## src/rtl/logo_anim_ctrl_pkg.sv

```systemverilog
// Shared VGA-side definitions for the logo animation controller: coordinate width,
// animation state encoding and saturating coordinate helpers.
package logo_anim_ctrl_pkg;

    localparam int COORD_W = 11;

    typedef logic [COORD_W-1:0] coord_t;
    typedef logic [COORD_W:0]   coord_ext_t;

    typedef enum logic [2:0] {
        ST_IDLE   = 3'd0,
        ST_RIGHT  = 3'd1,
        ST_HOLD_R = 3'd2,
        ST_LEFT   = 3'd3,
        ST_HOLD_L = 3'd4
    } anim_state_t;

    // One extra bit of headroom so sums and differences never wrap before clamping.
    function automatic coord_t clamp_coord(input coord_ext_t v, input coord_t lo, input coord_t hi);
        if (v < {1'b0, lo}) begin
            return lo;
        end else if (v > {1'b0, hi}) begin
            return hi;
        end
        return v[COORD_W-1:0];
    endfunction

    function automatic coord_t sat_down(input coord_t v, input coord_ext_t step, input coord_t lo, input coord_t hi);
        if ({1'b0, v} < step) begin
            return lo;
        end
        return clamp_coord({1'b0, v} - step, lo, hi);
    endfunction

endpackage

```

## src/rtl/logo_anim_ctrl_if.sv

```systemverilog
// Control/status bundle between the VGA timing side and the logo animation controller.
interface logo_anim_ctrl_if;
    import logo_anim_ctrl_pkg::*;

    logic   enable;
    logic   frame_start;
    logic   load;
    coord_t load_value;
    coord_t delt;
    logic   dir;
    logic   moving;
    logic   step_pulse;

    modport master (
        output enable, frame_start, load, load_value,
        input  delt, dir, moving, step_pulse
    );

    modport slave (
        input  enable, frame_start, load, load_value,
        output delt, dir, moving, step_pulse
    );
endinterface

```

## src/rtl/logo_anim_ctrl_frame_tick_div.sv

```systemverilog
// Counts frame_start pulses and flags the pulse that reaches a programmable terminal count.
module frame_tick_div #(
    parameter int W = 4
) (
    input  logic         clk,
    input  logic         rst_n,
    input  logic         clear,
    input  logic         advance,
    input  logic [W-1:0] terminal,
    output logic         tick
);
    logic [W-1:0] count_reg;
    logic [W-1:0] count_next;

    assign tick = advance && (count_reg == terminal);

    always_comb begin
        count_next = count_reg;
        if (clear) begin
            count_next = '0;
        end else if (advance) begin
            count_next = tick ? '0 : count_reg + W'(1);
        end
    end

    always_ff @(posedge clk or negedge rst_n) begin
        if (!rst_n) begin
            count_reg <= '0;
        end else begin
            count_reg <= count_next;
        end
    end
endmodule

```

## src/rtl/logo_anim_ctrl.sv

```systemverilog
// Bounces the logo horizontal offset between two end stops, advancing once every
// FRAME_DIV frames and pausing PAUSE_FRAMES frames at each end.
module logo_anim_ctrl
    import logo_anim_ctrl_pkg::*;
#(
    parameter int DELT_MIN     = 0,
    parameter int DELT_MAX     = 100,
    parameter int STEP         = 1,
    parameter int FRAME_DIV    = 2,
    parameter int PAUSE_FRAMES = 30
) (
    input  logic clk,
    input  logic rst,
    logo_anim_ctrl_if.slave bus
);
    localparam coord_t     D_LO   = coord_t'(DELT_MIN);
    localparam coord_t     D_HI   = coord_t'(DELT_MAX);
    localparam coord_ext_t STEP_X = coord_ext_t'(STEP);
    localparam int CNT_TOP = (FRAME_DIV > PAUSE_FRAMES) ? FRAME_DIV : PAUSE_FRAMES;
    localparam int CNT_W   = $clog2(CNT_TOP + 1);

    // Assertion is immediate; release is retimed so no flop sees a runt recovery.
    logic [1:0] rst_sync_reg;
    logic       rst_n;

    always_ff @(posedge clk or negedge rst) begin
        if (!rst) begin
            rst_sync_reg <= 2'b00;
        end else begin
            rst_sync_reg <= {rst_sync_reg[0], 1'b1};
        end
    end

    assign rst_n = rst_sync_reg[1];

    anim_state_t state_reg, state_next;
    coord_t      delt_reg, delt_next;
    logic        dir_reg, dir_next;
    logic        moving_reg, moving_next;
    logic        step_pulse_reg, step_pulse_next;

    logic             cnt_clear;
    logic             cnt_advance;
    logic             cnt_tick;
    logic [CNT_W-1:0] cnt_terminal;

    frame_tick_div #(.W(CNT_W)) u_frame_tick_div (
        .clk      (clk),
        .rst_n    (rst_n),
        .clear    (cnt_clear),
        .advance  (cnt_advance),
        .terminal (cnt_terminal),
        .tick     (cnt_tick)
    );

    always_comb begin
        state_next   = state_reg;
        delt_next    = delt_reg;
        dir_next     = dir_reg;
        cnt_clear    = 1'b0;
        cnt_advance  = 1'b0;
        cnt_terminal = ((state_reg == ST_HOLD_R) || (state_reg == ST_HOLD_L))
                       ? CNT_W'(PAUSE_FRAMES - 1) : CNT_W'(FRAME_DIV - 1);

        if (bus.load) begin
            // A load pre-empts this frame's advance and leaves the state alone.
            delt_next = clamp_coord({1'b0, bus.load_value}, D_LO, D_HI);
            cnt_clear = 1'b1;
        end else if (bus.frame_start) begin
            if (!bus.enable) begin
                state_next = ST_IDLE;
                cnt_clear  = 1'b1;
            end else begin
                unique case (state_reg)
                    ST_IDLE: begin
                        state_next = ST_RIGHT;
                        dir_next   = 1'b0;
                        cnt_clear  = 1'b1;
                    end
                    ST_RIGHT: begin
                        if (delt_reg == D_HI) begin
                            state_next = ST_HOLD_R;
                            cnt_clear  = 1'b1;
                        end else begin
                            cnt_advance = 1'b1;
                            if (cnt_tick) begin
                                delt_next = clamp_coord({1'b0, delt_reg} + STEP_X, D_LO, D_HI);
                                if (delt_next == D_HI) begin
                                    state_next = ST_HOLD_R;
                                    cnt_clear  = 1'b1;
                                end
                            end
                        end
                    end
                    ST_HOLD_R: begin
                        cnt_advance = 1'b1;
                        if (cnt_tick) begin
                            state_next = ST_LEFT;
                            dir_next   = 1'b1;
                            cnt_clear  = 1'b1;
                        end
                    end
                    ST_LEFT: begin
                        if (delt_reg == D_LO) begin
                            state_next = ST_HOLD_L;
                            cnt_clear  = 1'b1;
                        end else begin
                            cnt_advance = 1'b1;
                            if (cnt_tick) begin
                                delt_next = sat_down(delt_reg, STEP_X, D_LO, D_HI);
                                if (delt_next == D_LO) begin
                                    state_next = ST_HOLD_L;
                                    cnt_clear  = 1'b1;
                                end
                            end
                        end
                    end
                    ST_HOLD_L: begin
                        cnt_advance = 1'b1;
                        if (cnt_tick) begin
                            state_next = ST_RIGHT;
                            dir_next   = 1'b0;
                            cnt_clear  = 1'b1;
                        end
                    end
                    default: begin
                        state_next = ST_IDLE;
                        cnt_clear  = 1'b1;
                    end
                endcase
            end
        end

        moving_next     = (state_next == ST_RIGHT) || (state_next == ST_LEFT);
        step_pulse_next = (delt_next != delt_reg);
    end

    always_ff @(posedge clk or negedge rst_n) begin
        if (!rst_n) begin
            state_reg      <= ST_IDLE;
            delt_reg       <= D_LO;
            dir_reg        <= 1'b0;
            moving_reg     <= 1'b0;
            step_pulse_reg <= 1'b0;
        end else begin
            state_reg      <= state_next;
            delt_reg       <= delt_next;
            dir_reg        <= dir_next;
            moving_reg     <= moving_next;
            step_pulse_reg <= step_pulse_next;
        end
    end

    assign bus.delt       = delt_reg;
    assign bus.dir        = dir_reg;
    assign bus.moving     = moving_reg;
    assign bus.step_pulse = step_pulse_reg;
endmodule

```

## src/flat_wrapper.sv

```systemverilog
// flat-port wrapper written by rule: the top's interface ports become plain ports
module logo_anim_ctrl_flat import logo_anim_ctrl_pkg::*;
#(
    parameter int DELT_MIN     = 0,
    parameter int DELT_MAX     = 100,
    parameter int STEP         = 1,
    parameter int FRAME_DIV    = 2,
    parameter int PAUSE_FRAMES = 30
)
  (clk, rst, bus_enable, bus_frame_start, bus_load, bus_load_value, bus_delt, bus_dir, bus_moving, bus_step_pulse);
  logo_anim_ctrl_if bus_i ();
  input  logic clk;
  input  logic rst;
  input wire logic [$bits(bus_i.enable)-1:0] bus_enable;
  input wire logic [$bits(bus_i.frame_start)-1:0] bus_frame_start;
  input wire logic [$bits(bus_i.load)-1:0] bus_load;
  input wire logic [$bits(bus_i.load_value)-1:0] bus_load_value;
  output wire logic [$bits(bus_i.delt)-1:0] bus_delt;
  output wire logic [$bits(bus_i.dir)-1:0] bus_dir;
  output wire logic [$bits(bus_i.moving)-1:0] bus_moving;
  output wire logic [$bits(bus_i.step_pulse)-1:0] bus_step_pulse;
  assign bus_i.enable = bus_enable;
  assign bus_i.frame_start = bus_frame_start;
  assign bus_i.load = bus_load;
  assign bus_i.load_value = bus_load_value;
  assign bus_delt = bus_i.delt;
  assign bus_dir = bus_i.dir;
  assign bus_moving = bus_i.moving;
  assign bus_step_pulse = bus_i.step_pulse;
  logo_anim_ctrl #(.DELT_MIN(DELT_MIN), .DELT_MAX(DELT_MAX), .STEP(STEP), .FRAME_DIV(FRAME_DIV), .PAUSE_FRAMES(PAUSE_FRAMES)) u_core (.clk(clk), .rst(rst), .bus(bus_i));
endmodule
```

## config.mk

```make
export PLATFORM = ihp-sg13g2
export DESIGN_NAME = logo_anim_ctrl_flat
export DESIGN_NICKNAME = d
export VERILOG_FILES = /design/src/rtl/logo_anim_ctrl_pkg.sv /design/src/rtl/logo_anim_ctrl_if.sv /design/src/rtl/logo_anim_ctrl_frame_tick_div.sv /design/src/rtl/logo_anim_ctrl.sv /design/src/flat_wrapper.sv
export SDC_FILE = /design/constraint.sdc
export NUM_CORES = 1
export LEC_CHECK = 0
export BUFFER_PORTS_ARGS = -buffer_cell sg13g2_buf_2
export CORE_ASPECT_RATIO = 1.4
export CORE_MARGIN = 20
export CORE_UTILIZATION = 30
export CTS_CLUSTER_DIAMETER = 150
export DETAILED_ROUTE_END_ITERATION = 10
export GPL_TIMING_DRIVEN = 1
export PLACE_DENSITY_LB_ADDON = 0.15
export SLEW_MARGIN = 20
export SYNTH_ARGS = -nofsm -noshare
export SYNTH_HDL_FRONTEND = slang
export SYNTH_SLANG_ARGS = --single-unit
```

## constraint.sdc

```tcl
create_clock -name clk -period 2.85 [get_ports clk]
set_input_delay 0.285 -clock clk [delete_from_list [all_inputs] [get_ports clk]]
set_output_delay 0.285 -clock clk [all_outputs]
set_load 0.03 [all_outputs]
```

## ihp-sg13g2_excerpts/config.mk

```make
# From ihp-sg13g2/config.mk (excerpt)
# The design's config.mk overrides what is set with ?=.
export DONT_USE_CELLS += \
sg13g2_lgcp_1 \
sg13g2_sighold \
sg13g2_slgcp_1 \
sg13g2_dfrbp_2
export MIN_ROUTING_LAYER    ?= Metal2
export MAX_ROUTING_LAYER    ?= Metal5
```

## ihp-sg13g2_excerpts/tech.lef

```lef
# From ihp-sg13g2/lef/sg13g2_tech.lef (excerpt)
LAYER Metal2
  TYPE ROUTING ;
  DIRECTION VERTICAL ;
  PITCH 0.48 ;
  WIDTH 0.20 ;
END Metal2
LAYER Metal3
  TYPE ROUTING ;
  DIRECTION HORIZONTAL ;
  PITCH 0.42 ;
  WIDTH 0.20 ;
END Metal3
LAYER Metal4
  TYPE ROUTING ;
  DIRECTION VERTICAL ;
  PITCH 0.48 ;
  WIDTH 0.20 ;
END Metal4
LAYER Metal5
  TYPE ROUTING ;
  DIRECTION HORIZONTAL ;
  PITCH 0.42 ;
  WIDTH 0.20 ;
END Metal5
# From ihp-sg13g2/lef/sg13g2_stdcell.lef (excerpt)
SITE CoreSite
  CLASS CORE ;
  SIZE 0.48 BY 3.78 ;
END CoreSite
```

## ihp-sg13g2_excerpts/setRC.tcl

```tcl
# From ihp-sg13g2/setRC.tcl (excerpt)
# Resistance in kohm and capacitance in pF, per um of wire. Final timing uses extracted values instead.
set_layer_rc -layer Metal2 -resistance 2.53519E-03 -capacitance 1.69121E-04
set_layer_rc -layer Metal3 -resistance 1.54329E-03 -capacitance 1.82832E-04
set_layer_rc -layer Metal4 -resistance 6.31424E-04 -capacitance 1.66454E-04
set_layer_rc -layer Metal5 -resistance 6.84051E-04 -capacitance 8.57431E-05
set_wire_rc -signal -resistance 2.07259E-03 -capacitance 1.73072E-04
set_wire_rc -clock -resistance 2.48603E-03 -capacitance 1.44812E-04
```

## ihp-sg13g2_excerpts/cells.lib

```liberty
/* An excerpt, not the whole library; the values are those that the flow read. Cells: for some kinds
   of gate, the type with the most instances after synthesis of run 1. It also covers part of the
   worst setup path after layout of run 1. Some of that path's arcs have their delay table, with
   only the index points near the path's slews and loads. Other cells, attributes and tables are
   omitted. */
/* ihp-sg13g2/lib/sg13g2_stdcell_typ_1p20V_25C.lib */
library (sg13g2_stdcell_typ_1p20V_25C) {
  delay_model : table_lookup;
  capacitive_load_unit (1,pf);
  leakage_power_unit : "1pW";
  time_unit : "1ns";
  voltage_unit : "1V";
  input_threshold_pct_fall : 50;
  input_threshold_pct_rise : 50;
  nom_temperature : 25;
  nom_voltage : 1.2;
  output_threshold_pct_fall : 50;
  output_threshold_pct_rise : 50;
  slew_lower_threshold_pct_fall : 20;
  slew_lower_threshold_pct_rise : 20;
  slew_upper_threshold_pct_fall : 80;
  slew_upper_threshold_pct_rise : 80;
  operating_conditions (sg13g2_stdcell_typ_1p20V_25C) {
    process : 1;
    temperature : 25;
    voltage : 1.2;
  }
  lu_table_template (TIMING_DELAY_7x7ds1) {
    variable_1 : input_net_transition;
    variable_2 : total_output_net_capacitance;
  }
  cell (sg13g2_a21oi_1) {
    area : 9.072;
    cell_leakage_power : 114.477;
    pin (Y) {
      direction : "output";
      function : "!((A1*A2)+B1)";
    }
    pin (A1) {
      direction : "input";
      capacitance : 0.00301392;
    }
    pin (A2) {
      direction : "input";
      capacitance : 0.00304949;
    }
    pin (B1) {
      direction : "input";
      capacitance : 0.00287829;
    }
  }
  cell (sg13g2_buf_1) {
    area : 7.2576;
    pin (X) {
      direction : "output";
      function : "A";
      timing () {
        related_pin : "A";
        timing_sense : positive_unate;
        timing_type : combinational;
        cell_fall (TIMING_DELAY_7x7ds1) {
          index_1 ("0.0186, 0.0966, 0.174, 0.3294");
          index_2 ("0.0234, 0.039");
          values ( \
            "0.107891, 0.142774", \
            "0.142136, 0.177085", \
            "0.163464, 0.198522", \
            "0.194589, 0.229552" \
          );
        }
      }
    }
    pin (A) {
      direction : "input";
      capacitance : 0.00226339;
    }
  }
  cell (sg13g2_dfrbpq_1) {
    area : 48.9888;
    cell_leakage_power : 510.516;
    pin (Q) {
      direction : "output";
      function : "IQ";
    }
    pin (CLK) {
      direction : "input";
      capacitance : 0.00276968;
    }
    pin (D) {
      direction : "input";
      capacitance : 0.00141962;
    }
    pin (RESET_B) {
      direction : "input";
      capacitance : 0.00508666;
    }
    ff (IQ,IQN) {
      clear : "RESET_B'";
      clocked_on : "CLK";
      next_state : "D";
    }
  }
  cell (sg13g2_nand2_1) {
    area : 7.2576;
    cell_leakage_power : 81.2456;
    pin (Y) {
      direction : "output";
      function : "!(A*B)";
    }
    pin (A) {
      direction : "input";
      capacitance : 0.00288593;
    }
    pin (B) {
      direction : "input";
      capacitance : 0.00297812;
    }
  }
  cell (sg13g2_nor2_1) {
    area : 7.2576;
    cell_leakage_power : 82.9235;
    pin (Y) {
      direction : "output";
      function : "!(A+B)";
    }
    pin (A) {
      direction : "input";
      capacitance : 0.00304068;
    }
    pin (B) {
      direction : "input";
      capacitance : 0.00291906;
    }
  }
  cell (sg13g2_nor3_2) {
    area : 16.3296;
    pin (Y) {
      direction : "output";
      function : "!(A+B+C)";
      timing () {
        related_pin : "A";
        timing_sense : negative_unate;
        timing_type : combinational;
        cell_fall (TIMING_DELAY_7x7ds1) {
          index_1 ("0.174, 0.3294, 0.6408");
          index_2 ("0.001, 0.0468, 0.078");
          values ( \
            "0.0743555, 0.164919, 0.207855", \
            "0.0987933, 0.220839, 0.274707", \
            "0.131998, 0.302776, 0.376038" \
          );
        }
      }
    }
    pin (A) {
      direction : "input";
      capacitance : 0.00575969;
    }
    pin (B) {
      direction : "input";
      capacitance : 0.0057518;
    }
    pin (C) {
      direction : "input";
      capacitance : 0.00557185;
    }
  }
  cell (sg13g2_o21ai_1) {
    area : 9.072;
    cell_leakage_power : 126.64;
    pin (Y) {
      direction : "output";
      function : "!((A1+A2)*B1)";
      timing () {
        related_pin : "A2";
        timing_sense : negative_unate;
        timing_type : combinational;
        cell_rise (TIMING_DELAY_7x7ds1) {
          index_1 ("0.0186, 0.0966, 0.174");
          index_2 ("0.001, 0.0234");
          values ( \
            "0.0584838, 0.216364", \
            "0.0878974, 0.251992", \
            "0.108542, 0.286795" \
          );
        }
      }
    }
    pin (A1) {
      direction : "input";
      capacitance : 0.00337155;
    }
    pin (A2) {
      direction : "input";
      capacitance : 0.0033406;
    }
    pin (B1) {
      direction : "input";
      capacitance : 0.00320963;
    }
  }
  cell (sg13g2_or4_1) {
    area : 14.5152;
    pin (X) {
      direction : "output";
      function : "(A+B+C+D)";
      timing () {
        related_pin : "A";
        timing_sense : positive_unate;
        timing_type : combinational;
        cell_fall (TIMING_DELAY_7x7ds1) {
          index_1 ("0.0186, 0.0966, 0.174, 0.3294");
          index_2 ("0.001, 0.0234, 0.039, 0.0648");
          values ( \
            "0.186325, 0.273292, 0.314355, 0.376627", \
            "0.21251, 0.299456, 0.341238, 0.403", \
            "0.231399, 0.318971, 0.360401, 0.422785", \
            "0.259576, 0.349301, 0.391453, 0.454151" \
          );
        }
      }
    }
    pin (A) {
      direction : "input";
      capacitance : 0.00258785;
    }
    pin (B) {
      direction : "input";
      capacitance : 0.00249715;
    }
    pin (C) {
      direction : "input";
      capacitance : 0.00246439;
    }
    pin (D) {
      direction : "input";
      capacitance : 0.00238229;
    }
  }
}
```

== Yosys cells after proc, flatten, opt, wreduce, memory -nomap -nowiden ==
Cells that the tools add are included.
Word-level totals
  register bits: 24
  bits of input ports: 16
  output and inout bits: 14
  logic and storage cells: 125
Cells by class
  $add $sub $neg: 3
  magnitude comparators: 4
  equal/unequal tests: 12
  mux-type cells: 88
  bitwise gates (word level): 1
  reductions and logical operators: 10
Operators by type and width (number)
  $mux 11: 27
  $mux 1: 41
  $mux 3: 11
  $gt 12x7->1 const B: 2
  $eq 11x7->1 const B: 2
  $logic_not 11->1: 2
  $pmux 11 s2: 1
  $mux 5: 4
  $pmux 3 s5: 1
  $add 11x1->12 const B: 1
  $sub 11x1->12 const B: 1
  $gt 11x7->1 const B: 1
  $lt 11x1->1 const B: 1
  $ne 11x11->1: 1
  $eq 3x2->1 const B: 3
  $pmux 1 s3: 3
  $eq 3x1->1 const B: 2
  $reduce_and 6->1: 1
  $add 5x1->5 const B: 1
  $eq 5x5->1: 1
  $ne 2x2->1 const B: 2
  $eq 3x3->1 const B: 1
  $logic_not 3->1: 1
  $reduce_bool 3->1: 1
  other kinds (5): 6

== Longest topological paths before layout ==
Gate-level depths: netlist of run 1.
  depth in word-level cells: 38
  depth in mapped cells: 10
  gate-level depth less buffers: 8

== Modules after synthesis ==
From an unflattened synthesis of run 1, not the netlist that was laid out.
Second synthesis, totals
  cells, all modules: 327
  area total of the unflattened synthesis: 4105.6 um^2
By module, submodules not included
  logo_anim_ctrl: times used 1, cells an instance 289, area an instance 3508.7 um^2, seq. area each 930.8 um^2
  frame_tick_div: times used 1, cells an instance 38, area an instance 596.9 um^2, seq. area each 244.9 um^2

== Worst setup path before layout of run 1 ==
Ideal clock, no wire load.
  path type: register to register
  start point: register u_core.delt_reg[8] (netlist: u_core.bus.delt[8])
  end point: register u_core.step_pulse_reg (netlist: u_core.bus.step_pulse)
  setup time: 0.135 ns
  arrival time: 1.594 ns
  required time: 2.715 ns
  path slack: 1.121 ns
  cell stages (with the launch flop): 11
  buffers on the path: 2
  clock period less this slack: 1.729 ns
  cell sequence: dfrbpq_1 -> or4_1 -> buf_4 -> or4_1 -> a221oi_1 -> or3_1 -> buf_2 -> nor2_1 -> a21oi_1 -> or3_1 -> nand4_1
On the way
  word-level cells in the longest chain between the ends: 25
  elaborated cells between the ends (all ways): 60
  classes of those cells: 2 x add/sub; 3 x order compare; 2 x eq/ne; 51 x mux; 2 x reduce/logical
RTL lines
  start, declared: line logo_anim_ctrl.sv:37  | coord_t delt_reg, delt_next;
  start signal, assigned: line logo_anim_ctrl.sv:147  | delt_reg <= delt_next;
  $sub 11x1->12: line logo_anim_ctrl_pkg.sv:32  | return clamp_coord({1'b0, v} - step, lo, hi);
  $gt 12x7->1: line logo_anim_ctrl_pkg.sv:22  | end else if (v > {1'b0, hi}) begin
  $mux 1: line logo_anim_ctrl_pkg.sv:22
  $mux 1: line logo_anim_ctrl_pkg.sv:32
  $mux 1: line logo_anim_ctrl.sv:109  | if (cnt_tick) begin
  $mux 1: line logo_anim_ctrl.sv:104  | if (delt_reg == D_LO) begin
  $mux 1: line logo_anim_ctrl.sv:74  | unique case (state_reg)
  $mux 1: line logo_anim_ctrl.sv:70  | if (!bus.enable) begin
  [10 not listed]
  $mux 11: line logo_anim_ctrl.sv:109
  $mux 11: line logo_anim_ctrl.sv:104
  $pmux 11 s2: line logo_anim_ctrl.sv:74
  $mux 11: line logo_anim_ctrl.sv:70
  $mux 11: line logo_anim_ctrl.sv:69  | end else if (bus.frame_start) begin
  $mux 11: line logo_anim_ctrl.sv:65  | if (bus.load) begin
  $ne 11x11->1 *: line logo_anim_ctrl.sv:135  | step_pulse_next = (delt_next != delt_reg);
  via u_core.step_pulse_next: line logo_anim_ctrl.sv:40  | logic step_pulse_reg, step_pulse_next;
  end signal, assigned: line logo_anim_ctrl.sv:150  | step_pulse_reg <= step_pulse_next;
  end, declared: line logo_anim_ctrl.sv:40
Mark *: on every way through the listed nets, which the timed path passes. The rest lies on a longest branch. The select of a mux whose other input is x is not followed.
A chain may end at the register's enable or synchronous reset.

== Worst setup path in the final report of run 1 ==
  start point: register u_core.delt_reg[8] (netlist: u_core.bus.delt[8])
  end point: register u_core.u_frame_tick_div.count_reg[2]
On the way
  word-level cells in the longest chain between the ends: 27
  elaborated cells between the ends (all ways): 68
  classes of those cells: 2 x add/sub; 3 x order compare; 2 x eq/ne; 57 x mux; 4 x reduce/logical
RTL lines
  $sub 11x1->12: line logo_anim_ctrl_pkg.sv:32
  $gt 12x7->1: line logo_anim_ctrl_pkg.sv:22
  $mux 1: line logo_anim_ctrl_pkg.sv:22
  $mux 1: line logo_anim_ctrl_pkg.sv:32
  $mux 1: line logo_anim_ctrl.sv:109
  $mux 1: line logo_anim_ctrl.sv:104
  $mux 1: line logo_anim_ctrl.sv:74
  $mux 1: line logo_anim_ctrl.sv:70
  [11 not listed]
  $mux 1: line logo_anim_ctrl.sv:111  | if (delt_next == D_LO) begin
  $mux 1: line logo_anim_ctrl.sv:109
  $mux 1: line logo_anim_ctrl.sv:104
  $pmux 1 s3: line logo_anim_ctrl.sv:74
  $mux 1: line logo_anim_ctrl.sv:70
  $mux 1: line logo_anim_ctrl.sv:69
  $mux 1: line logo_anim_ctrl.sv:65
  $mux 5 / $reduce_bool 2->1 (equally long branches)
  end signal, assigned: line logo_anim_ctrl_frame_tick_div.sv:30  | count_reg <= count_next;
  end, declared: line logo_anim_ctrl_frame_tick_div.sv:12  | logic [W-1:0] count_reg;
Parallel ways exist; a longest one is shown, timed or not. The select of a mux whose other input is x is not followed.

== The excerpt's cells in the synthesized netlist of run 1 ==
Instances and area
  o21ai_1: number 29, area 263.1 um^2
  nand2_1: number 28, area 203.2 um^2
  a21oi_1: number 25, area 226.8 um^2
  dfrbpq_1: number 24, area 1175.7 um^2
  nor2_1: number 22, area 159.7 um^2
  buf_1: number 10, area 72.6 um^2
  or4_1: number 7, area 101.6 um^2
  nor3_2: number 1, area 16.3 um^2
  other types (22): number 123, area 1287.9 um^2
  total: number 269, area 3506.9 um^2

== Worst setup path after layout of run 1, arc by arc ==
Extracted parasitics: loads include the wires, and delays are computed at the effective capacitance, not at the whole load.
Start of the path
  path type: register to register
  clock arrival at the launching flip-flop: 0.1902 ns
Arc by arc
  dfrbpq_1: pins CLK->Q, transitions rise->fall, input wire delay 0.0000 ns, input slew 0.0471 ns, fanout 4, load 0.0188 pF, cell delay 0.2117 ns, output arrival 0.4019 ns
  or4_1: pins A->X, transitions fall->fall, input wire delay 0.0001 ns, input slew 0.0656 ns, fanout 8, load 0.0392 pF, cell delay 0.3302 ns, output arrival 0.7322 ns
  or4_1: pins A->X, transitions fall->fall, input wire delay 0.0010 ns, input slew 0.1478 ns, fanout 1, load 0.0046 pF, cell delay 0.2390 ns, output arrival 0.9722 ns
  a221oi_1: pins A1->Y, transitions fall->rise, input wire delay 0.0000 ns, input slew 0.0464 ns, fanout 3, load 0.0150 pF, cell delay 0.2429 ns, output arrival 1.2151 ns
  nor3_2: pins A->Y, transitions rise->fall, input wire delay 0.0002 ns, input slew 0.2493 ns, fanout 8, load 0.0361 pF, cell delay 0.1670 ns, output arrival 1.3822 ns
  buf_1: pins A->X, transitions fall->fall, input wire delay 0.0004 ns, input slew 0.1170 ns, fanout 8, load 0.0302 pF, cell delay 0.1627 ns, output arrival 1.5453 ns
  o21ai_1: pins A2->Y, transitions fall->rise, input wire delay 0.0002 ns, input slew 0.0996 ns, fanout 4, load 0.0168 pF, cell delay 0.2051 ns, output arrival 1.7506 ns
  o21ai_1: pins A2->Y, transitions rise->fall, input wire delay 0.0002 ns, input slew 0.1983 ns, fanout 2, load 0.0076 pF, cell delay 0.1153 ns, output arrival 1.8662 ns
  a21o_1: pins A2->X, transitions fall->fall, input wire delay 0.0001 ns, input slew 0.0734 ns, fanout 4, load 0.0180 pF, cell delay 0.1715 ns, output arrival 2.0377 ns
  nor3_1: pins A->Y, transitions fall->rise, input wire delay 0.0002 ns, input slew 0.0716 ns, fanout 1, load 0.0020 pF, cell delay 0.1031 ns, output arrival 2.1411 ns
End of the path
  arrival time: 2.1411 ns
  required time: 2.9064 ns
  path slack: 0.7652 ns

==> impl_metrics.ini, run 1 <==
[setup_path]
r2r_start = u_core.bus.delt[8]
path_cells = or4_1, or4_1, a221oi_1, nor3_2, buf_1, o21ai_1, o21ai_1, a21o_1, nor3_1
crit_fanout = 8
start_kind = flop
path_delay_family = simple AND/OR/NAND/NOR gates
crit_slowest_cell = or4_1
ff2ff_path_depth = 9
arrival_ns = 2.14
crit_path_end_kind = flop
required_ns = 2.91
cp_num_buf_inv = 1
worst-setup-path-type = flop to flop
r2r_end = u_core.u_frame_tick_div.count_reg[2]
max_stage_delay_ns = 0.33
rrSetupSlack_ns = 0.77

[timing]
fin_crit_ns = 2.08
period_share = 0.731
max_slew.worst_pin.slew_ns = 0.581
slew_violations = 0
tns_ns = 0
hold_viol_final = 0
fin_skew_ns = 0.00660
relSlewSlack = 0.768
drv_fanout = 0
clock.fmax_mhz = 480
rsz0062_at_grt = no
setup_viol = 0

[finish]
largest_reg_flops = 11
fin_nets = 325
layout_common_cells = o21ai_1 (29), buf_2 (29), nand2_1 (28)
final_core_util = 0.339
seq_area_um2 = 1180
areaGrowthSynthToFinish_pct = 10.1
stdcell_area_um2 = 3860
antennaDiodeCount = 0
n_fill_cell = 807
multi_input_area_um2 = 2150
drive_gt1_frac = 0.117
fin_cells = 307

[pwr]
p_int_w = 0.000617
p_clk_frac = 0.163
max-vdd-ir-drop_mv = 1.34
power_frac_comb = 0.256
powerDensity_nw_per_um2 = 220
p_sw_frac = 0.274
power_leakage_nw = 472
power.total_w = 0.000850
p_sw_w = 0.000233
seqPwrFrac = 0.581

[yosys]
synth_comb_area_leader = simple AND/OR/NAND/NOR gates
synth_seq_cells = 24
syn_area_per_cell_um2 = 13.0
synth_nets = 285
synth_cell_types = 30
synth-compound-area-share = 0.191
synthCells = 269
synth-simple-area-share = 0.359
synthesis.yosys.warnings = 1
synth_area_um2 = 3510
ys_seq_area_frac = 0.335
synth_xor_area_frac = 0.0538
synthMuxAreaShare = 0.0103

[run_status]
status = finished clean

[global_route]
grt_usage = 0.0548
grt_max_degree = 9
grt_pass1_vias = 2025
antenna_found_initial = 0
grt_overflow = 0
grt_pass1_wl_mm = 13.6

[route]
firstDrtPassIters = 4
post-route-drc-count = 0
ant_nets = 0
first_iter_violations = 174
routed_wl_mm = 8.73
vias = 2101
viasPerCell = 6.84
post_drt_wl_per_cell_um = 28.4

[clock_tree]
clk-insertion-delay-late_ns = 0.19
htreeDepth = 2
cts_hold_buf = 0
clock-root-buffer = buf_4
clkSinkCount = 24
cts_tree = done
postCtsSetupBuffers = 0
numCtsBuffers = 5
cts_resized = 0
clk_pin_slew_ns = 0.05
clockBufferDepth = 2

[floorplan]
die_y_um = 168
tap-cell-count = 0
rows = 33
core_um2 = 11400
die_area_um2 = 22100
ios = 30
die_width_um = 131
initial_core_util = 0.308

[place]
gp_congestion = 0.501
place_area_um2 = 3790
dp_hpwl_mm = 7.13
port_buffers = 29
dp.cells = 302

[flow_run]
drv_cap = 0

[min_path]
min-delay-start = u_core.rst_sync_reg[0]
hp-class = flop to flop
hold_path_depth = 0
hold_end = u_core.rst_sync_reg[1]
[worst max path at each step]
stage	from	end	slack [ns]	cells after the start
4_1_cts	u_core.bus.delt[8]	u_core.u_frame_tick_div.count_reg[1]	0.78	9
5_1_grt	u_core.bus.delt[10]	u_core.u_frame_tick_div.count_reg[2]	0.64	9
3_3_place_gp	u_core.bus.delt[10]	u_core.u_frame_tick_div.count_reg[2]	0.87	9
6_report	u_core.bus.delt[8]	u_core.u_frame_tick_div.count_reg[2]	0.77	9
2_1_floorplan	u_core.bus.delt[8]	u_core.bus.step_pulse	1.12	10
3_5_place_dp	u_core.bus.delt[10]	u_core.u_frame_tick_div.count_reg[3]	0.81	9
[per-stage QoR]
| stage | worst slack, ns | hold WS [ns] |
|---|---|---|
| floorplan | 1.12 | 0.184 |
| global placement | 0.868 | 0.184 |
| detailed placement | 0.805 | 0.187 |
| CTS | 0.783 | 0.200 |
| global route | 0.638 | 0.203 |
| finish | 0.765 | 0.199 |
[power by group through the flow]
stage / clock, W / combinational [W] / sequential (W)
CTS: 0.000143 / 0.000217 / 0.000494
detailed placement: 0 / 0.000216 / 0.000500
global placement: 0 / 0.000218 / 0.000500
finish: 0.000139 / 0.000218 / 0.000494
global route: 0.000155 / 0.000238 / 0.000497
floorplan: 0 / 0.000137 / 0.000507
[area by class of cell]
type / instances / share of cell area
multi-input cells: 219 / 0.558
flip-flops and latches: 24 / 0.305
repair buffers: 46 / 0.100
clock buffers: 5 / 0.0188
inverters: 12 / 0.0169
tie cells: 1 / 0.00188
[synth_stat cells (all sizes together)]
master | number | share of area
a21o | 4 | 0.014
a21oi | 25 | 0.065
a221oi | 3 | 0.012
a22oi | 8 | 0.025
and2 | 11 | 0.028
and3 | 4 | 0.014
buf | 13 | 0.030
dfrbpq | 24 | 0.34
inv | 12 | 0.019
mux2 | 2 | 0.010
nand2 | 28 | 0.058
nand2b | 5 | 0.013
nand3 | 13 | 0.034
nand3b | 1 | 0.0036
nand4 | 8 | 0.025
nor2 | 22 | 0.046
nor2b | 5 | 0.013
nor3 | 13 | 0.036
nor4 | 9 | 0.031
o21ai | 29 | 0.075
or2 | 4 | 0.010
or3 | 5 | 0.018
or4 | 7 | 0.029
tiehi | 1 | 0.0021
xnor2 | 7 | 0.029
xor2 | 6 | 0.025
[logic make-up (layout without fill, tap and decap cells)]
kind of cell,after synthesis,after routing
flip-flops,24,24
buffers and inverters,25,63
multiplexers,2,2
XOR/XNOR,13,13
AND/OR/NAND/NOR,135,135
AO/OA/AOI/OAI,69,69
other,1,1
[per-layer routing]
metal | track usage | wire length, um
Metal2 | 0.158 | 4870
Metal3 | 0.0729 | 3370
Metal4 | 0 | 496
Metal5 | 0 | 0
No activity file was read; power rests on OpenSTA's default activity.
==> run 2: changes to the inputs <==
==> constraint.sdc (replaced) <==
create_clock -name clk -period 1.8 [get_ports clk]
set_input_delay 0.18 -clock clk [delete_from_list [all_inputs] [get_ports clk]]
set_output_delay 0.18 -clock clk [all_outputs]
set_load 0.03 [all_outputs]
==> run 2 against run 1 <==
Via count increased by 6.6%. Global-route usage grew 0.31 points. Sequential share of layout area down 2.0 points.
==> impl_metrics.ini, run 2 (synthesized netlist as in run 1, its figures left out) <==
[place]
port_buffers = 29
dp_hpwl_mm = 7.49
dp_slack_ns = 0.00698
gp_congestion = 0.497
dp.cells = 329

[run_status]
status = finished clean

[clock_tree]
clockBufferDepth = 2
cts_tree = done
clock-root-buffer = buf_4
htreeDepth = 2
numCtsBuffers = 5
clk-insertion-delay-late_ns = 0.19
cts_hold_buf = 0
clk_pin_slew_ns = 0.05
clkSinkCount = 24

[timing]
hold_viol_final = 0
setup_viol = 0
slew_violations = 0
fin_crit_ns = 1.71
clock.fmax_mhz = 586
layout_setup_ws_ns = 0.0949
fin_skew_ns = 0.00290
max_slew.worst_pin.slew_ns = 0.332
rsz0062_at_grt = yes
period_share = 0.947
drv_fanout = 0
relSlewSlack = 0.868

[finish]
multi_input_area_um2 = 2200
layout_common_cells = buf_1 (46), buf_2 (30), o21ai_1 (29)
areaGrowthSynthToFinish_pct = 18.4
n_fill_cell = 799
final_common_cell = buf_1
fin_nets = 356
fin_cells = 338
largest_reg_flops = 11
drive_gt1_frac = 0.148
seq_area_um2 = 1180
antennaDiodeCount = 0
final_core_util = 0.365

[route]
routed_wl_mm = 9.16
vias = 2239
post_drt_wl_per_cell_um = 27.1
firstDrtPassIters = 4
post-route-drc-count = 0
ant_nets = 0
viasPerCell = 6.62
first_iter_violations = 114

[setup_path]
cp_num_buf_inv = 2
worst-setup-path-type = flop to flop
r2r_start = u_core.bus.delt[8]
required_ns = 1.86
cp-startpoint = u_core.bus.delt[8]
crit_path_end_kind = flop
max_stage_delay_ns = 0.23
arrival_ns = 1.77
rrSetupSlack_ns = 0.09
ff2ff_path_depth = 10
r2r_end = u_core.u_frame_tick_div.count_reg[1]
path_delay_family = simple AND/OR/NAND/NOR gates
start_kind = flop
crit_fanout = 4
path_cells = or4_1, or4_1, a221oi_1, buf_1, nor3_2, buf_1, a221oi_1, nor4_2, a21o_2, nor3_2
crit_slowest_cell = or4_1

[pwr]
p_sw_w = 0.000382
power.total_w = 0.00138
p_clk_frac = 0.158
powerDensity_nw_per_um2 = 333
power_frac_comb = 0.278
max-vdd-ir-drop_mv = 1.82
p_int_w = 0.000999
seqPwrFrac = 0.564
p_sw_frac = 0.276
power_leakage_nw = 457

[global_route]
grt_overflow = 0
grt_max_degree = 9
grt_pass1_wl_mm = 14.2
antenna_found_initial = 0
grt_usage = 0.0579
grt_pass1_vias = 2193

[floorplan]
die_y_um = 168
initial_core_util = 0.308
core_um2 = 11400
ios = 30
die_width_um = 131
die_area_um2 = 22100
rows = 33
tap-cell-count = 0

[flow_run]
drv_cap = 0

[min_path]
hp-class = input pin to asynchronous set/reset pin
[run 2: changes by cell type in the layout (fill, tap and decap cells not counted), sizes merged]
cell / delta
buf: +31
[run 2: how the worst max path moves through the flow]
stage / to / slack, ns / depth (start not counted)
finish: u_core.u_frame_tick_div.count_reg[1] / 0.09 / 10
global route: u_core.u_frame_tick_div.count_reg[0] / -0.02 / 10
CTS: u_core.u_frame_tick_div.count_reg[1] / 0.006 / 9
detailed placement: u_core.u_frame_tick_div.count_reg[1] / 0.007 / 9
global placement: u_core.u_frame_tick_div.count_reg[1] / 0.05 / 9
floorplan: u_core.bus.step_pulse / 0.07 / 10
[run 2: area by class of cell]
type,instances,area share
multi-input combinational,219,0.531
sequential,24,0.285
timing repair buffer,77,0.149
clock buffer,5,0.0175
inverter,12,0.0157
tie,1,0.00175
[run 2: routing by layer]
layer	global-route usage	vias up	routed length, um
Metal5	0	-	0
Metal4	0	0	336
Metal3	0.0764	70	3380
Metal2	0.167	1048	5440
Metal1	-	1121	-
[run 2: repair_timing]
action,4_1_cts,5_1_grt
pin swaps,1,5
setup endpoints to repair,2,17
setup buffers,1,3
resized for setup,0,13
[run 2: power by group through the flow]
stage,sequential (W),combinational (W),clock [W]
after floorplan,0.000803,0.000216,0
after global placement,0.000786,0.000373,0
after detailed placement,0.000786,0.000370,0
after CTS,0.000776,0.000374,0.000234
after global routing,0.000784,0.000424,0.000250
final,0.000779,0.000384,0.000219
[run 2: through the flow]
| stage | TNS [ns] | hold WS [ns] | area [um2] |
|---|---|---|---|
| 3_5_place_dp | 0 | 0.186 | 3990 |
| 4_1_cts | 0 | 0.147 | 4070 |
| 3_3_place_gp | 0 | 0.190 | 3990 |
| 6_report | 0 | 0.156 | 4150 |
| 2_1_floorplan | 0 | 0.184 | 3510 |
| 5_1_grt | -0.0267 | 0.134 | 4150 |
==> run 3: changes to the inputs <==
--- a/config.mk
+++ b/config.mk
@@ -12,8 +12,9 @@
 export CTS_CLUSTER_DIAMETER = 150
 export DETAILED_ROUTE_END_ITERATION = 10
 export GPL_TIMING_DRIVEN = 1
-export PLACE_DENSITY_LB_ADDON = 0.15
+export PLACE_DENSITY = 0.56
 export SLEW_MARGIN = 20
 export SYNTH_ARGS = -nofsm -noshare
 export SYNTH_HDL_FRONTEND = slang
 export SYNTH_SLANG_ARGS = --single-unit
+export TNS_END_PERCENT = 5
==> run 3 against run 2 <==
Power down 1.6%. Clock power hardly changed. Non-clock buffer count is 7 lower. Worst setup slack improved by 0.0013 ns. Design area decreased by 2.1%. First-iteration DRC count down 14%. Combinational power down 6.0%. Sequential share of layout area is 0.57 points higher. Clock skew is 0.0049 ns higher. Largest power group unchanged. Highest routed layer unchanged.
==> impl_metrics.ini, run 3 (synthesized netlist as in run 1, its figures left out) <==
[run_status]
status = finished clean

[setup_path]
rrSetupSlack_ns = 0.1
r2r_end = u_core.bus.moving
r2r_start = u_core.bus.delt[7]
start_kind = flop
crit_path_end_kind = flop
ff2ff_path_depth = 9
worst-setup-path-type = flop to flop
arrival_ns = 1.77
crit_fanout = 4
required_ns = 1.87

[min_path]
hp-class = input pin to asynchronous set/reset pin

[floorplan]
initial_core_util = 0.308
ios = 30
rows = 33
die_y_um = 168
tap-cell-count = 0
die_width_um = 131
core_um2 = 11400
die_area_um2 = 22100

[finish]
layout_common_cells = buf_1 (40), buf_2 (30), o21ai_1 (29)
drive_gt1_frac = 0.136
final_core_util = 0.357
multi_input_area_um2 = 2180
fin_nets = 349
stdcell_area_um2 = 4070
n_fill_cell = 797
areaGrowthSynthToFinish_pct = 15.9
final_common_cell = buf_1
seq_area_um2 = 1180
largest_reg_flops = 11
antennaDiodeCount = 0

[flow_run]
drv_cap = 0

[pwr]
max-vdd-ir-drop_mv = 2.50
p_sw_frac = 0.272
powerDensity_nw_per_um2 = 334
p_sw_w = 0.000369
p_clk_frac = 0.161
p_int_w = 0.000990
power_frac_comb = 0.265
seqPwrFrac = 0.574
power_leakage_nw = 461

[route]
post-route-drc-count = 0
routed_wl_mm = 8.49
viasPerCell = 6.53
vias = 2161
post_drt_wl_per_cell_um = 25.6
ant_nets = 0
firstDrtPassIters = 4
first_iter_violations = 98

[timing]
max_slew.worst_pin.slew_ns = 0.301
rsz0062_at_grt = yes
period_share = 0.947
fin_skew_ns = 0.00783
fin_crit_ns = 1.70
slew_violations = 0
drv_fanout = 0
hold_viol_final = 0
tns_ns = 0
clock.fmax_mhz = 587
setup_viol = 0
relSlewSlack = 0.880
layout_setup_ws_ns = 0.0962

[clock_tree]
clk_pin_slew_ns = 0.05
cts_tree = done
clkSinkCount = 24
clk-insertion-delay-late_ns = 0.19
clockBufferDepth = 2
numCtsBuffers = 5
htreeDepth = 2
clock-root-buffer = buf_4

[place]
dp_slack_ns = 0.0489
gp_congestion = 0.509
port_buffers = 29
dp_hpwl_mm = 6.95
place_area_um2 = 3940

[global_route]
grt_pass1_vias = 2133
antenna_found_initial = 0
grt_overflow = 0
grt_usage = 0.0531
grt_max_degree = 9
grt_pass1_wl_mm = 13.4
## run 3: cell types whose count changed in the layout (fill, tap and decap cells not counted), sizes merged
cell  change
buf       -7
## run 3: how the worst max path moves through the flow
stage / slack (ns) / end / from
CTS: 0.04 / u_core.u_frame_tick_div.count_reg[1] / u_core.bus.delt[8]
global placement: 0.09 / u_core.bus.step_pulse / u_core.bus.delt[8]
finish: 0.1 / u_core.bus.moving / u_core.bus.delt[7]
detailed placement: 0.05 / u_core.bus.step_pulse / u_core.bus.delt[8]
global route: -0.0008 / u_core.bus.moving / u_core.bus.delt[7]
floorplan: 0.07 / u_core.bus.step_pulse / u_core.bus.delt[8]
## run 3: metrics by stage
| step | instances | hold slack, ns | power (W) |
|---|---|---|---|
| 4_1_cts | 328 | 0.148 | 0.00136 |
| 5_1_grt | 331 | 0.138 | 0.00143 |
| 6_report | 331 | 0.155 | 0.00136 |
| 3_3_place_gp | 323 | 0.186 | 0.00114 |
| 3_5_place_dp | 323 | 0.190 | 0.00114 |
| 2_1_floorplan | 269 | 0.184 | 0.00102 |
## run 3: layout make-up
| class | instances | area share |
|---|---|---|
| clock buffer | 5 | 0.0178 |
| inverter | 12 | 0.0161 |
| multi-input combinational | 219 | 0.535 |
| sequential | 24 | 0.290 |
| tie | 1 | 0.00178 |
| timing repair buffer | 70 | 0.138 |
## run 3: critical path, stage by stage, from the launching register on
cell and delay [ns]:
dfrbpq_1 0.18, or4_1 0.22, or4_1 0.19, a221oi_1 0.25, nor3_2 0.11, o21ai_1 0.20
buf_1 0.12, a22oi_1 0.07, or3_1 0.19, a21oi_2 0.07
## run 3: per-layer routing
| layer | vias to the layer above | wire (um) | global-route usage |
|---|---|---|---|
| Metal3 | 83 | 3370 | 0.0752 |
| Metal1 | 1108 | - | - |
| Metal2 | 970 | 4550 | 0.147 |
| Metal4 | 0 | 568 | 0 |
| Metal5 | - | 0 | 0 |
## run 3: repair_timing
| action | 4_1_cts | 5_1_grt |
|---|---|---|
| setup buffers | 0 | 3 |
| gates resized for setup | 0 | 9 |
| setup endpoints to repair | 0 | 16 |
| hold buffers | 0 | 0 |
## run 3: power by group through the flow
stage | combinational [W] | sequential [W] | clock (W)
after floorplan | 0.000216 | 0.000803 | 0
after global placement | 0.000355 | 0.000787 | 0
after detailed placement | 0.000353 | 0.000788 | 0
after CTS | 0.000355 | 0.000779 | 0.000229
after global routing | 0.000400 | 0.000783 | 0.000249
final | 0.000361 | 0.000780 | 0.000218
